File: src/rtl/v_hier_pkg.sv
// Shared defaults and the round-robin index helper for the v_hier channel array.
package v_hier_pkg;

  localparam int DEF_WIDTH    = 4;
  localparam int DEF_CHANNELS = 4;
  localparam int DEF_DEPTH    = 4;

  // Successor of cur in a ring of n channels.
  function automatic int rr_next(input int cur, input int n);
    int nxt;
    if (cur >= n - 1) begin
      nxt = 0;
    end else begin
      nxt = cur + 1;
    end
    return nxt;
  endfunction

endpackage

File: src/rtl/v_hier_chan.sv
// One channel FIFO: DEPTH entries, natural pointer wrap, registered occupancy count.
module v_hier_chan
  import v_hier_pkg::*;
#(
  parameter int WIDTH = DEF_WIDTH,
  parameter int DEPTH = DEF_DEPTH,
  localparam int AW   = $clog2(DEPTH)
) (
  input  logic             clk,
  input  logic             rst,
  input  logic             push,
  input  logic [WIDTH-1:0] din,
  input  logic             pop,
  output logic [WIDTH-1:0] dout,
  output logic             full,
  output logic             empty,
  output logic [AW:0]      count
);

  logic [WIDTH-1:0] mem [DEPTH];
  logic [AW-1:0]    wr_ptr;
  logic [AW-1:0]    rd_ptr;
  logic             do_push;
  logic             do_pop;

  // Guard against overflow/underflow even if the caller misbehaves.
  assign do_push = push && !full;
  assign do_pop  = pop && !empty;
  assign full    = (count == (AW + 1)'(DEPTH));
  assign empty   = (count == {(AW + 1){1'b0}});
  assign dout    = mem[rd_ptr];

  // Storage array write port.
  always_ff @(posedge clk) begin
    if (do_push) begin
      mem[wr_ptr] <= din;
    end
  end

  // Pointer and occupancy bookkeeping.
  always_ff @(posedge clk or posedge rst) begin
    if (rst) begin
      wr_ptr <= {AW{1'b0}};
      rd_ptr <= {AW{1'b0}};
      count  <= {(AW + 1){1'b0}};
    end else begin
      if (do_push) begin
        wr_ptr <= wr_ptr + {{(AW - 1){1'b0}}, 1'b1};
      end
      if (do_pop) begin
        rd_ptr <= rd_ptr + {{(AW - 1){1'b0}}, 1'b1};
      end
      case ({do_push, do_pop})
        2'b10:   count <= count + {{AW{1'b0}}, 1'b1};
        2'b01:   count <= count - {{AW{1'b0}}, 1'b1};
        default: count <= count;
      endcase
    end
  end

endmodule

File: src/rtl/v_hier_chan_array.sv
// CHANNELS buffered input channels merged round-robin onto one registered valid/ready stream.
module v_hier_chan_array
  import v_hier_pkg::*;
#(
  parameter int WIDTH    = DEF_WIDTH,
  parameter int CHANNELS = DEF_CHANNELS,
  parameter int DEPTH    = DEF_DEPTH,
  localparam int CW      = (CHANNELS > 1) ? $clog2(CHANNELS) : 1,
  localparam int AW      = $clog2(DEPTH)
) (
  input  logic                         clk,
  input  logic                         rst,
  input  logic [CHANNELS-1:0]          in_valid,
  output logic [CHANNELS-1:0]          in_ready,
  input  logic [CHANNELS*WIDTH-1:0]    avec,
  output logic [WIDTH-1:0]             qvec,
  output logic [CW-1:0]                q_chan,
  output logic                         q_valid,
  input  logic                         q_ready,
  output logic [CHANNELS*(AW+1)-1:0]   fill
);

  logic [CHANNELS-1:0]             push;
  logic [CHANNELS-1:0]             pop;
  logic [CHANNELS-1:0]             full;
  logic [CHANNELS-1:0]             empty;
  logic [CHANNELS-1:0][WIDTH-1:0]  douts;
  logic [CHANNELS-1:0][AW:0]       counts;
  logic [CW-1:0]                   last_grant;
  logic [CW-1:0]                   grant;
  logic [CW-1:0]                   idx;
  logic                            found;
  logic                            free;
  logic                            take;

  assign free = !q_valid || q_ready;
  assign take = free && found;
  assign fill = counts;

  for (genvar c = 0; c < CHANNELS; c++) begin : g_chan
    // in_ready comes from the registered count only, so a full FIFO never accepts
    // even when it is being popped in the same cycle.
    assign in_ready[c] = !full[c];
    assign push[c]     = in_valid[c] && in_ready[c];
    assign pop[c]      = take && (grant == CW'(c));

    v_hier_chan #(
      .WIDTH (WIDTH),
      .DEPTH (DEPTH)
    ) u_chan (
      .clk   (clk),
      .rst   (rst),
      .push  (push[c]),
      .din   (avec[c*WIDTH +: WIDTH]),
      .pop   (pop[c]),
      .dout  (douts[c]),
      .full  (full[c]),
      .empty (empty[c]),
      .count (counts[c])
    );
  end

  // Round-robin search starting one past the last granted channel.
  always_comb begin
    found = 1'b0;
    grant = last_grant;
    idx   = last_grant;
    for (int i = 0; i < CHANNELS; i++) begin
      idx   = CW'(rr_next(int'(idx), CHANNELS));
      grant = (!found && !empty[idx]) ? idx : grant;
      found = found || !empty[idx];
    end
  end

  // Output stage and grant pointer; both hold while the stage is stalled.
  always_ff @(posedge clk or posedge rst) begin
    if (rst) begin
      q_valid    <= 1'b0;
      qvec       <= {WIDTH{1'b0}};
      q_chan     <= {CW{1'b0}};
      last_grant <= CW'(CHANNELS - 1);
    end else if (free) begin
      if (found) begin
        q_valid    <= 1'b1;
        qvec       <= douts[grant];
        q_chan     <= grant;
        last_grant <= grant;
      end else begin
        q_valid    <= 1'b0;
      end
    end
  end

endmodule
File: config.mk
export PLATFORM = ihp-sg13g2
export DESIGN_NAME = v_hier_chan_array
export DESIGN_NICKNAME = d
export VERILOG_FILES = /design/src/rtl/v_hier_pkg.sv /design/src/rtl/v_hier_chan.sv /design/src/rtl/v_hier_chan_array.sv
export SDC_FILE = /design/constraint.sdc
export NUM_CORES = 1
export LEC_CHECK = 0
export BUFFER_PORTS_ARGS = -buffer_cell sg13g2_buf_2
export CORE_MARGIN = 20
export CORE_UTILIZATION = 45
export DETAILED_ROUTE_END_ITERATION = 10
export PLACE_DENSITY = 0.67
export SLEW_MARGIN = 25
export SYNTH_ARGS = -nofsm -noshare
export SYNTH_HDL_FRONTEND = slang
export SYNTH_SLANG_ARGS = --single-unit
File: constraint.sdc
create_clock -name clk -period 1.4 [get_ports clk]
set_clock_uncertainty 0.1 [all_clocks]
set_input_delay 0.28 -clock clk [delete_from_list [all_inputs] [get_ports clk]]
set_output_delay 0.28 -clock clk [all_outputs]
set_load 0.02 [all_outputs]
==> parameters.txt, run 1 <==
Parameter                              Value

Route
  DRC errors left    0
  Overall routed net length    about 15000 um
  Vias per std cell    roughly 5.7
  Metal2 Wirelength    ~8000 um
  Detailed-route wire length per cell    around 26 um
  Detailed Routing Iterations Pass 1    4
  Number of DRC markers after the initial detailed-route iteration    between 100 and 150
  Wire length on Metal4    334 um
  Overall via count from detail_route    3277
  Metal3 WL    ~6500 um
  Number of nets still failing antenna checks after routing    0

Worst setup path
  Series of cell instances along the critical path    or3_2 > a22oi_1 > nand4_1 > buf_2 > nor3_2 > mux2_1 > mux2_1
  Worst path max stage delay    approximately 0.20 ns
  Crit-path leading delay family    simple AND/OR/NAND/NOR gates
  Buf+Inv Stages, Crit Path    1
  Crit path launch type    flip-flop
  Max Fanout on Critical Path    4
  Capturing element type of the critical path    flip-flop
  CP Data Arrival Time    1.50 ns
  CP Class    reg2reg
  CP max stage cell    sg13g2_or3_2
  Critical path data required time    between 1 and 1.5 ns
  Most repeated library cell on the critical path    sg13g2_mux2_1

Floorplan
  Die width    roughly 180 um
  Taps Inserted    0
  Initial cell density of the core    between 40% and 50%
  Full die area    33380 um2
  Top-level I/O count    between 40 and 50
  Die Span Y    between 150 and 200 um
  Row cnt    37
  Core region area    a little under 20000 um2

Synthesis
  Instance count of the mapped netlist    401
  Top FF cell, synth    sg13g2_dfrbpq_1
  Synth warnings    1
  Synthesized area divided by synthesized cell count    about 23 um2
  Summed instance area of the synthesized netlist    slightly above 9000 um2
  Unique cell type count in the Yosys netlist    35
  Sequential share of the synthesized area    about 54%
  Synthesis-stage register bit count    between 100 and 150

Power
  Overall power    roughly 14 mW
  Pleak    ~620 nW
  P_int    10.42 mW
  Sequential share of power    about half
  Maximum vdd ir drop    0.01399 V
  Net switching power figure    approximately 3.4 mW
  Logic gate share of total power    approximately 33%
  Clock Power Share    a little under a fifth
  Proportion of total power due to net switching    24.63%
  Total power per unit cell area    between 1000 and 1500 nW/um2

Timing
  Number of endpoints with negative hold slack in the final report    0
  RSZ-0062 raised after global routing    yes
  Number of max-slew violations in the final report    0
  Final critical-path share of the clock period    101.4%
  Pins over their fanout limit    1
  Setup violators final    3
  Total negative setup slack    -0.04210 ns
  Fmax achieved    704.7 MHz
  Worst slew margin    around 89%
  Crit path setup slack, layout    -0.01911 ns
  Worst-Margin Slew    approximately 0.27 ns
  Minimum period implied by the final worst setup slack    between 1 and 1.5 ns

CTS
  Number of levels in the clock H-tree    4
  Worst-path clk slew    ~0.030 ns
  Clock tree from TritonCTS    done
  Maximum buffer depth of the clock tree    2
  Number of clock sinks    about 100
  Total of hold buffers inserted after clock tree synthesis    0
  Clock buffers created by TritonCTS    17
  Clk root buf    sg13g2_buf_8
  Worst-Skew Late Latency    ~0.3 ns

Run status
  Failing checks    fanout limit, setup timing
  Run status    complete, but fails checks

Placed design
  Final Wtd Congestion    just over 0.5
  Worst setup slack before clock tree synthesis    -0.1495 ns
  HPWL after detailed placement    ~11000 um
  Port Buf Inserts    45

Cells and area
  Syn-to-layout area delta    22.47%
  Antenna diode instance count    0
  Layout cell share with drive strength beyond 1    20.80%
  Net count, final    slightly below 600

Global routing
  Initial antenna violation count    0
  Via count of the first global-routing pass    about 3500
  Total overflow reported by the global router    0
  Total global routing track utilization    6.220%
  Largest net degree at the start of global routing    17
  Global-route wire length before repair    23180 um

Min path
  Type of the worst min-delay path    in2reg

Run
  Reported max-cap violation count    0
-- cell type report --
type | instances | area (um2)
repair buffers | 121 | 1129
flip-flops and latches | 101 | 4970
inverters | 16 | 87.09
clock inverters | 11 | 59.88
multi-input cells | 244 | 3743
clock buffers | 20 | 771.1
tie cells | 64 | 464.5
fillers | 1034 | 8647
-- power by group through the flow --
stage          sequential, mW  combinational (mW)  clock, mW
2_1_floorplan            6.53                3.36          0
3_3_place_gp             6.71                4.07          0
3_5_place_dp             6.76                4.13          0
4_1_cts                  6.73                4.36       2.66
5_1_grt                  6.88                4.88       2.76
6_report                 6.72                4.49       2.61
-- sequential cells by signal (all words and copies together), names as in the netlist --
name	flops
g_chan.u_chan.mem	64
qvec	4
q_chan	2
last_grant	2
g_chan.u_chan.rd_ptr	8
q_valid	1
g_chan.u_chan.wr_ptr	8
g_chan.u_chan.count	12
-- final timing paths --
kind,startpoint,end,slack (ns),cells after the start
min in group asynchronous,rst,q_valid$_DFFE_PP0P_,0.29,3
min,avec[4],g_chan[1].u_chan.mem[3][0]$_DFFE_PP_,0.09,2
max,g_chan[1].u_chan.count[2]$_DFFE_PP0P_,g_chan[2].u_chan.count[2]$_DFFE_PP0P_,-0.02,7
min reg2reg,q_chan[0]$_DFFE_PP0P_,q_chan[0]$_DFFE_PP0P_,0.21,2
max reg2reg,g_chan[1].u_chan.count[2]$_DFFE_PP0P_,g_chan[2].u_chan.count[2]$_DFFE_PP0P_,-0.02,7
max in group asynchronous,rst,g_chan[2].u_chan.rd_ptr[0]$_DFFE_PP0P_,0.70,4
-- metrics by stage --
step,instances,utilization [%],cell area [um2],hold WS [ns]
final,577,56.48,11220,0.09356
after global routing,577,56.48,11220,0.07209
after detailed placement,534,50.97,10130,0.2001
after global placement,534,50.97,10130,0.2003
after floorplan,464,-,9647,0.1846
after CTS,572,55.79,11090,0.06635
-- layout by cell type (no fill, tap or decap), drive strengths merged, types with 9 or more instances in the layout --
cell type	instances
buf	141
dfrbpq	101
mux2	80
tiehi	64
inv	27
xnor2	17
mux4	16
nand2	16
nor2	14
a21oi	11
nand3	9
xor2	9
nor3	9
-- repair_timing --
action                                  4_1_cts  5_1_grt
setup buffers                                 8        9
endpoints found under the setup margin       15       38
pin swaps                                     8       19
gates cloned                                  0        0
endpoints found under the hold margin         0        0
resized for setup                            13       16
-- routing by layer --
layer,GRT usage (%),up-vias,share of wire [%]
Metal2,15.89,1446,54
Metal3,9.549,54,44
Metal4,0.2023,0,2.3
Metal1,-,1777,-
Metal5,0,-,0
-- worst reg2reg max path, stage delays in order, from the launching register on --
cell and delay [ns]:
sg13g2_dfrbpq_2 0.18, sg13g2_or3_2 0.20, sg13g2_a22oi_1 0.08, sg13g2_nand4_1 0.13, sg13g2_buf_2 0.12, sg13g2_nor3_2 0.18
sg13g2_mux2_1 0.20, sg13g2_mux2_1 0.11
-- cell usage after synthesis, types with 2 or more instances --
cell	n	area, um2
sg13g2_a21o_1	6	76.20
sg13g2_a21oi_1	11	99.79
sg13g2_a221oi_1	5	72.58
sg13g2_a22oi_1	6	65.09
sg13g2_and2_1	8	72.58
sg13g2_and3_1	2	25.40
sg13g2_and4_1	2	29.03
sg13g2_buf_1	23	166.9
sg13g2_buf_2	4	36.29
sg13g2_buf_4	3	43.55
sg13g2_buf_8	9	212.3
sg13g2_dfrbpq_1	101	4948
sg13g2_inv_1	16	87.09
sg13g2_mux2_1	80	1452
sg13g2_mux4_1	16	609.6
sg13g2_nand2_1	16	116.1
sg13g2_nand2b_1	2	18.14
sg13g2_nand3_1	9	81.65
sg13g2_nand3b_1	5	63.50
sg13g2_nand4_1	2	21.77
sg13g2_nor2_1	13	94.35
sg13g2_nor2b_1	3	27.22
sg13g2_nor3_1	4	36.29
sg13g2_nor3_2	5	81.65
sg13g2_nor4_1	3	32.66
sg13g2_o21ai_1	7	63.50
sg13g2_or2_1	8	72.58
sg13g2_xnor2_1	17	246.8
sg13g2_xor2_1	9	130.6
-- cells by family after synthesis --
kind of cell	count (synthesis)	share of synthesized area, %
other	1	0.07919
DFF	101	53.99
and+or+nand+nor	87	9.246
buffers and inverters	55	5.959
muxes	96	22.49
AOI/OAI and AO/OA	35	4.116
xor gates and xnor gates	26	4.118
Note: power is estimated with default switching activity, not from simulation.
==> inputs of run 2 (changes only) <==
--- a/config.mk
+++ b/config.mk
@@ -7,9 +7,8 @@
 export LEC_CHECK = 0
 export BUFFER_PORTS_ARGS = -buffer_cell sg13g2_buf_2
 export CORE_MARGIN = 20
-export CORE_UTILIZATION = 45
+export CORE_UTILIZATION = 33
 export DETAILED_ROUTE_END_ITERATION = 10
-export PLACE_DENSITY = 0.67
 export SLEW_MARGIN = 25
 export SYNTH_ARGS = -nofsm -noshare
 export SYNTH_HDL_FRONTEND = slang
==> parameters.txt, run 2 (synthesis gave the netlist of run 1 again) <==
Parameter                              Value

Run status
  Run status    complete, but fails checks
  Failing checks    fanout limit, setup timing

Timing
  Final-layout worst hold slack    approximately 0.09 ns
  Fmax achieved    roughly 660 MHz
  Number of max-slew violations in the final report    0
  Setup violators final    16
  RSZ-0062 raised after global routing    yes
  Minimum period implied by the final worst setup slack    roughly 1.5 ns
  Crit path setup slack, layout    -0.1096 ns
  Worst-Margin Slew    a little under 0.3 ns
  Final critical-path share of the clock period    107.8%
  Worst slew margin    around 88%
  Total negative setup slack    -0.7817 ns
  Pins over their fanout limit    1
  Number of endpoints with negative hold slack in the final report    0

Worst setup path
  Worst path max stage delay    0.22 ns
  Crit path launch type    flip-flop
  CP Data Arrival Time    1.59 ns
  CP max stage cell    sg13g2_or3_2
  Max Fanout on Critical Path    7
  Buf+Inv Stages, Crit Path    3
  Series of cell instances along the critical path    or3_2 > buf_2 > nand2_2 > nand4_1 > buf_2 > buf_1 > and2_2 > a221oi_1 > a21o_1
  CP Class    reg2reg
  Critical path data required time    roughly 1.5 ns
  Capturing element type of the critical path    flip-flop
  Most repeated library cell on the critical path    sg13g2_buf_2
  Crit-path leading delay family    simple AND/OR/NAND/NOR gates

Power
  P_int    between 10 and 15 mW
  Total power per unit cell area    approximately 1200 nW/um2
  Proportion of total power due to net switching    approximately 25%
  Maximum vdd ir drop    between 0.02 and 0.025 V
  Pleak    between 1000 and 1500 nW
  Net switching power figure    roughly 3.4 mW
  Overall power    13.67 mW
  Logic gate share of total power    31.8%
  Clock Power Share    approximately a fifth
  Sequential share of power    49.2%

Run
  Reported max-cap violation count    0

CTS
  Clock buffers created by TritonCTS    17
  Clk root buf    sg13g2_buf_8
  Number of clock sinks    101
  Number of levels in the clock H-tree    4
  Clock tree from TritonCTS    done
  Maximum buffer depth of the clock tree    2
  Worst-Skew Late Latency    approximately 0.3 ns
  Total of hold buffers inserted after clock tree synthesis    0
  Worst-path clk slew    around 0.030 ns

Route
  Overall routed net length    about 16000 um
  Number of DRC markers after the initial detailed-route iteration    121
  Vias per std cell    approximately 5.8
  DRC errors left    0
  Detailed Routing Iterations Pass 1    4
  Number of nets still failing antenna checks after routing    0
  Detailed-route wire length per cell    between 20 and 30 um
  Overall via count from detail_route    roughly 3300

Cells and area
  Layout cell share with drive strength beyond 1    about a fifth
  Antenna diode instance count    0
  Net count, final    approximately 590
  Post-layout utilization of the core    about two fifths
  Max FFs per register    64
  Post-Layout Cell Count    between 500 and 600
  Most common cell after layout, fill and taps aside    sg13g2_dfrbpq_1
  Design area    roughly 11000 um2
  Syn-to-layout area delta    21.26%
  Largest regs    g_chan.u_chan.mem: 64 flops, g_chan.u_chan.count: 12 flops
  Largest register by flop count    g_chan.u_chan.mem
  Layout filler cell count    around 1600
  Most frequent cells in the layout    sg13g2_dfrbpq_1, sg13g2_mux2_1, sg13g2_tiehi, sg13g2_buf_2, sg13g2_buf_1

Global routing
  Largest net degree at the start of global routing    17
  Via count of the first global-routing pass    about 3600
  Metal4 Use GR    0.04207%
  Total global routing track utilization    under 10%
  Initial antenna violation count    0
  Global route hottest layer    Metal2
  Total overflow reported by the global router    0
  Metal2 track demand over resource in global routing    between 10% and 20%
  Global-route wire length before repair    roughly 24000 um
  Fraction of Metal3 tracks used by global routing    ~8%

Floorplan
  Initial cell density of the core    33.95%
  Die Span Y    206.6 um
  Top-level I/O count    46
  Full die area    roughly 43000 um2
  Die width    approximately 210 um
  Taps Inserted    0
  Core region area    about 27000 um2
  Row cnt    43

Placed design
  Port Buf Inserts    45
  Worst setup slack before clock tree synthesis    -0.1469 ns
  Final Wtd Congestion    just under 0.5
  Area of placed instances    roughly 10000 um2
  Number of placed instances, taps included    between 500 and 600
  HPWL after detailed placement    12080 um

Min path
  Type of the worst min-delay path    in2reg
==> run 2: final cells by class <==
cell class | instances | area, um2 | share of cell area [%]
Clock buffer | 19 | 763.9 | 6.873
Clock inverter | 11 | 59.88 | 0.5388
Inverter | 16 | 87.09 | 0.7837
Multi-Input combinational cell | 244 | 3714 | 33.42
Sequential cell | 101 | 4964 | 44.67
Tie cell | 64 | 464.5 | 4.180
Timing Repair Buffer | 119 | 1060 | 9.535
==> run 2: repair_timing <==
action / 4_1_cts / 5_1_grt
cloned: 0 / 0
setup buffers: 8 / 12
setup endpoints to repair: 17 / 47
pin swaps: 10 / 7
gates resized for setup: 9 / 14
==> run 2: final timing paths <==
path                       slack [ns]  cells past startpoint                                  start                               endpoint
hold / removal                   0.09                      2                               avec[11]   g_chan[2].u_chan.mem[3][3]$_DFFE_PP_
setup / recovery                -0.11                      9  g_chan[1].u_chan.count[2]$_DFFE_PP0P_  g_chan[1].u_chan.count[2]$_DFFE_PP0P_
hold reg to reg                  0.20                      2                  q_chan[0]$_DFFE_PP0P_                  q_chan[0]$_DFFE_PP0P_
max in group asynchronous        0.64                      4                                    rst                    qvec[3]$_DFFE_PP0P_
setup reg to reg                -0.11                      9  g_chan[1].u_chan.count[2]$_DFFE_PP0P_  g_chan[1].u_chan.count[2]$_DFFE_PP0P_
min in group asynchronous        0.24                      2                                    rst                  q_chan[0]$_DFFE_PP0P_
==> run 2: power groups by stage <==
| stage | logic, mW | clock network, mW | registers [mW] |
|---|---|---|---|
| after floorplan | 3.36 | 0 | 6.53 |
| after global placement | 4.03 | 0 | 6.70 |
| after detailed placement | 4.11 | 0 | 6.78 |
| after CTS | 4.26 | 2.65 | 6.75 |
| after global routing | 4.72 | 2.75 | 6.86 |
| final | 4.35 | 2.60 | 6.73 |
==> run 2: routing by layer <==
metal   up-vias  routed length [um]
Metal3       28                6902
Metal4        0                 121
Metal5        -                   0
Metal1     1772                   -
Metal2     1521                8592
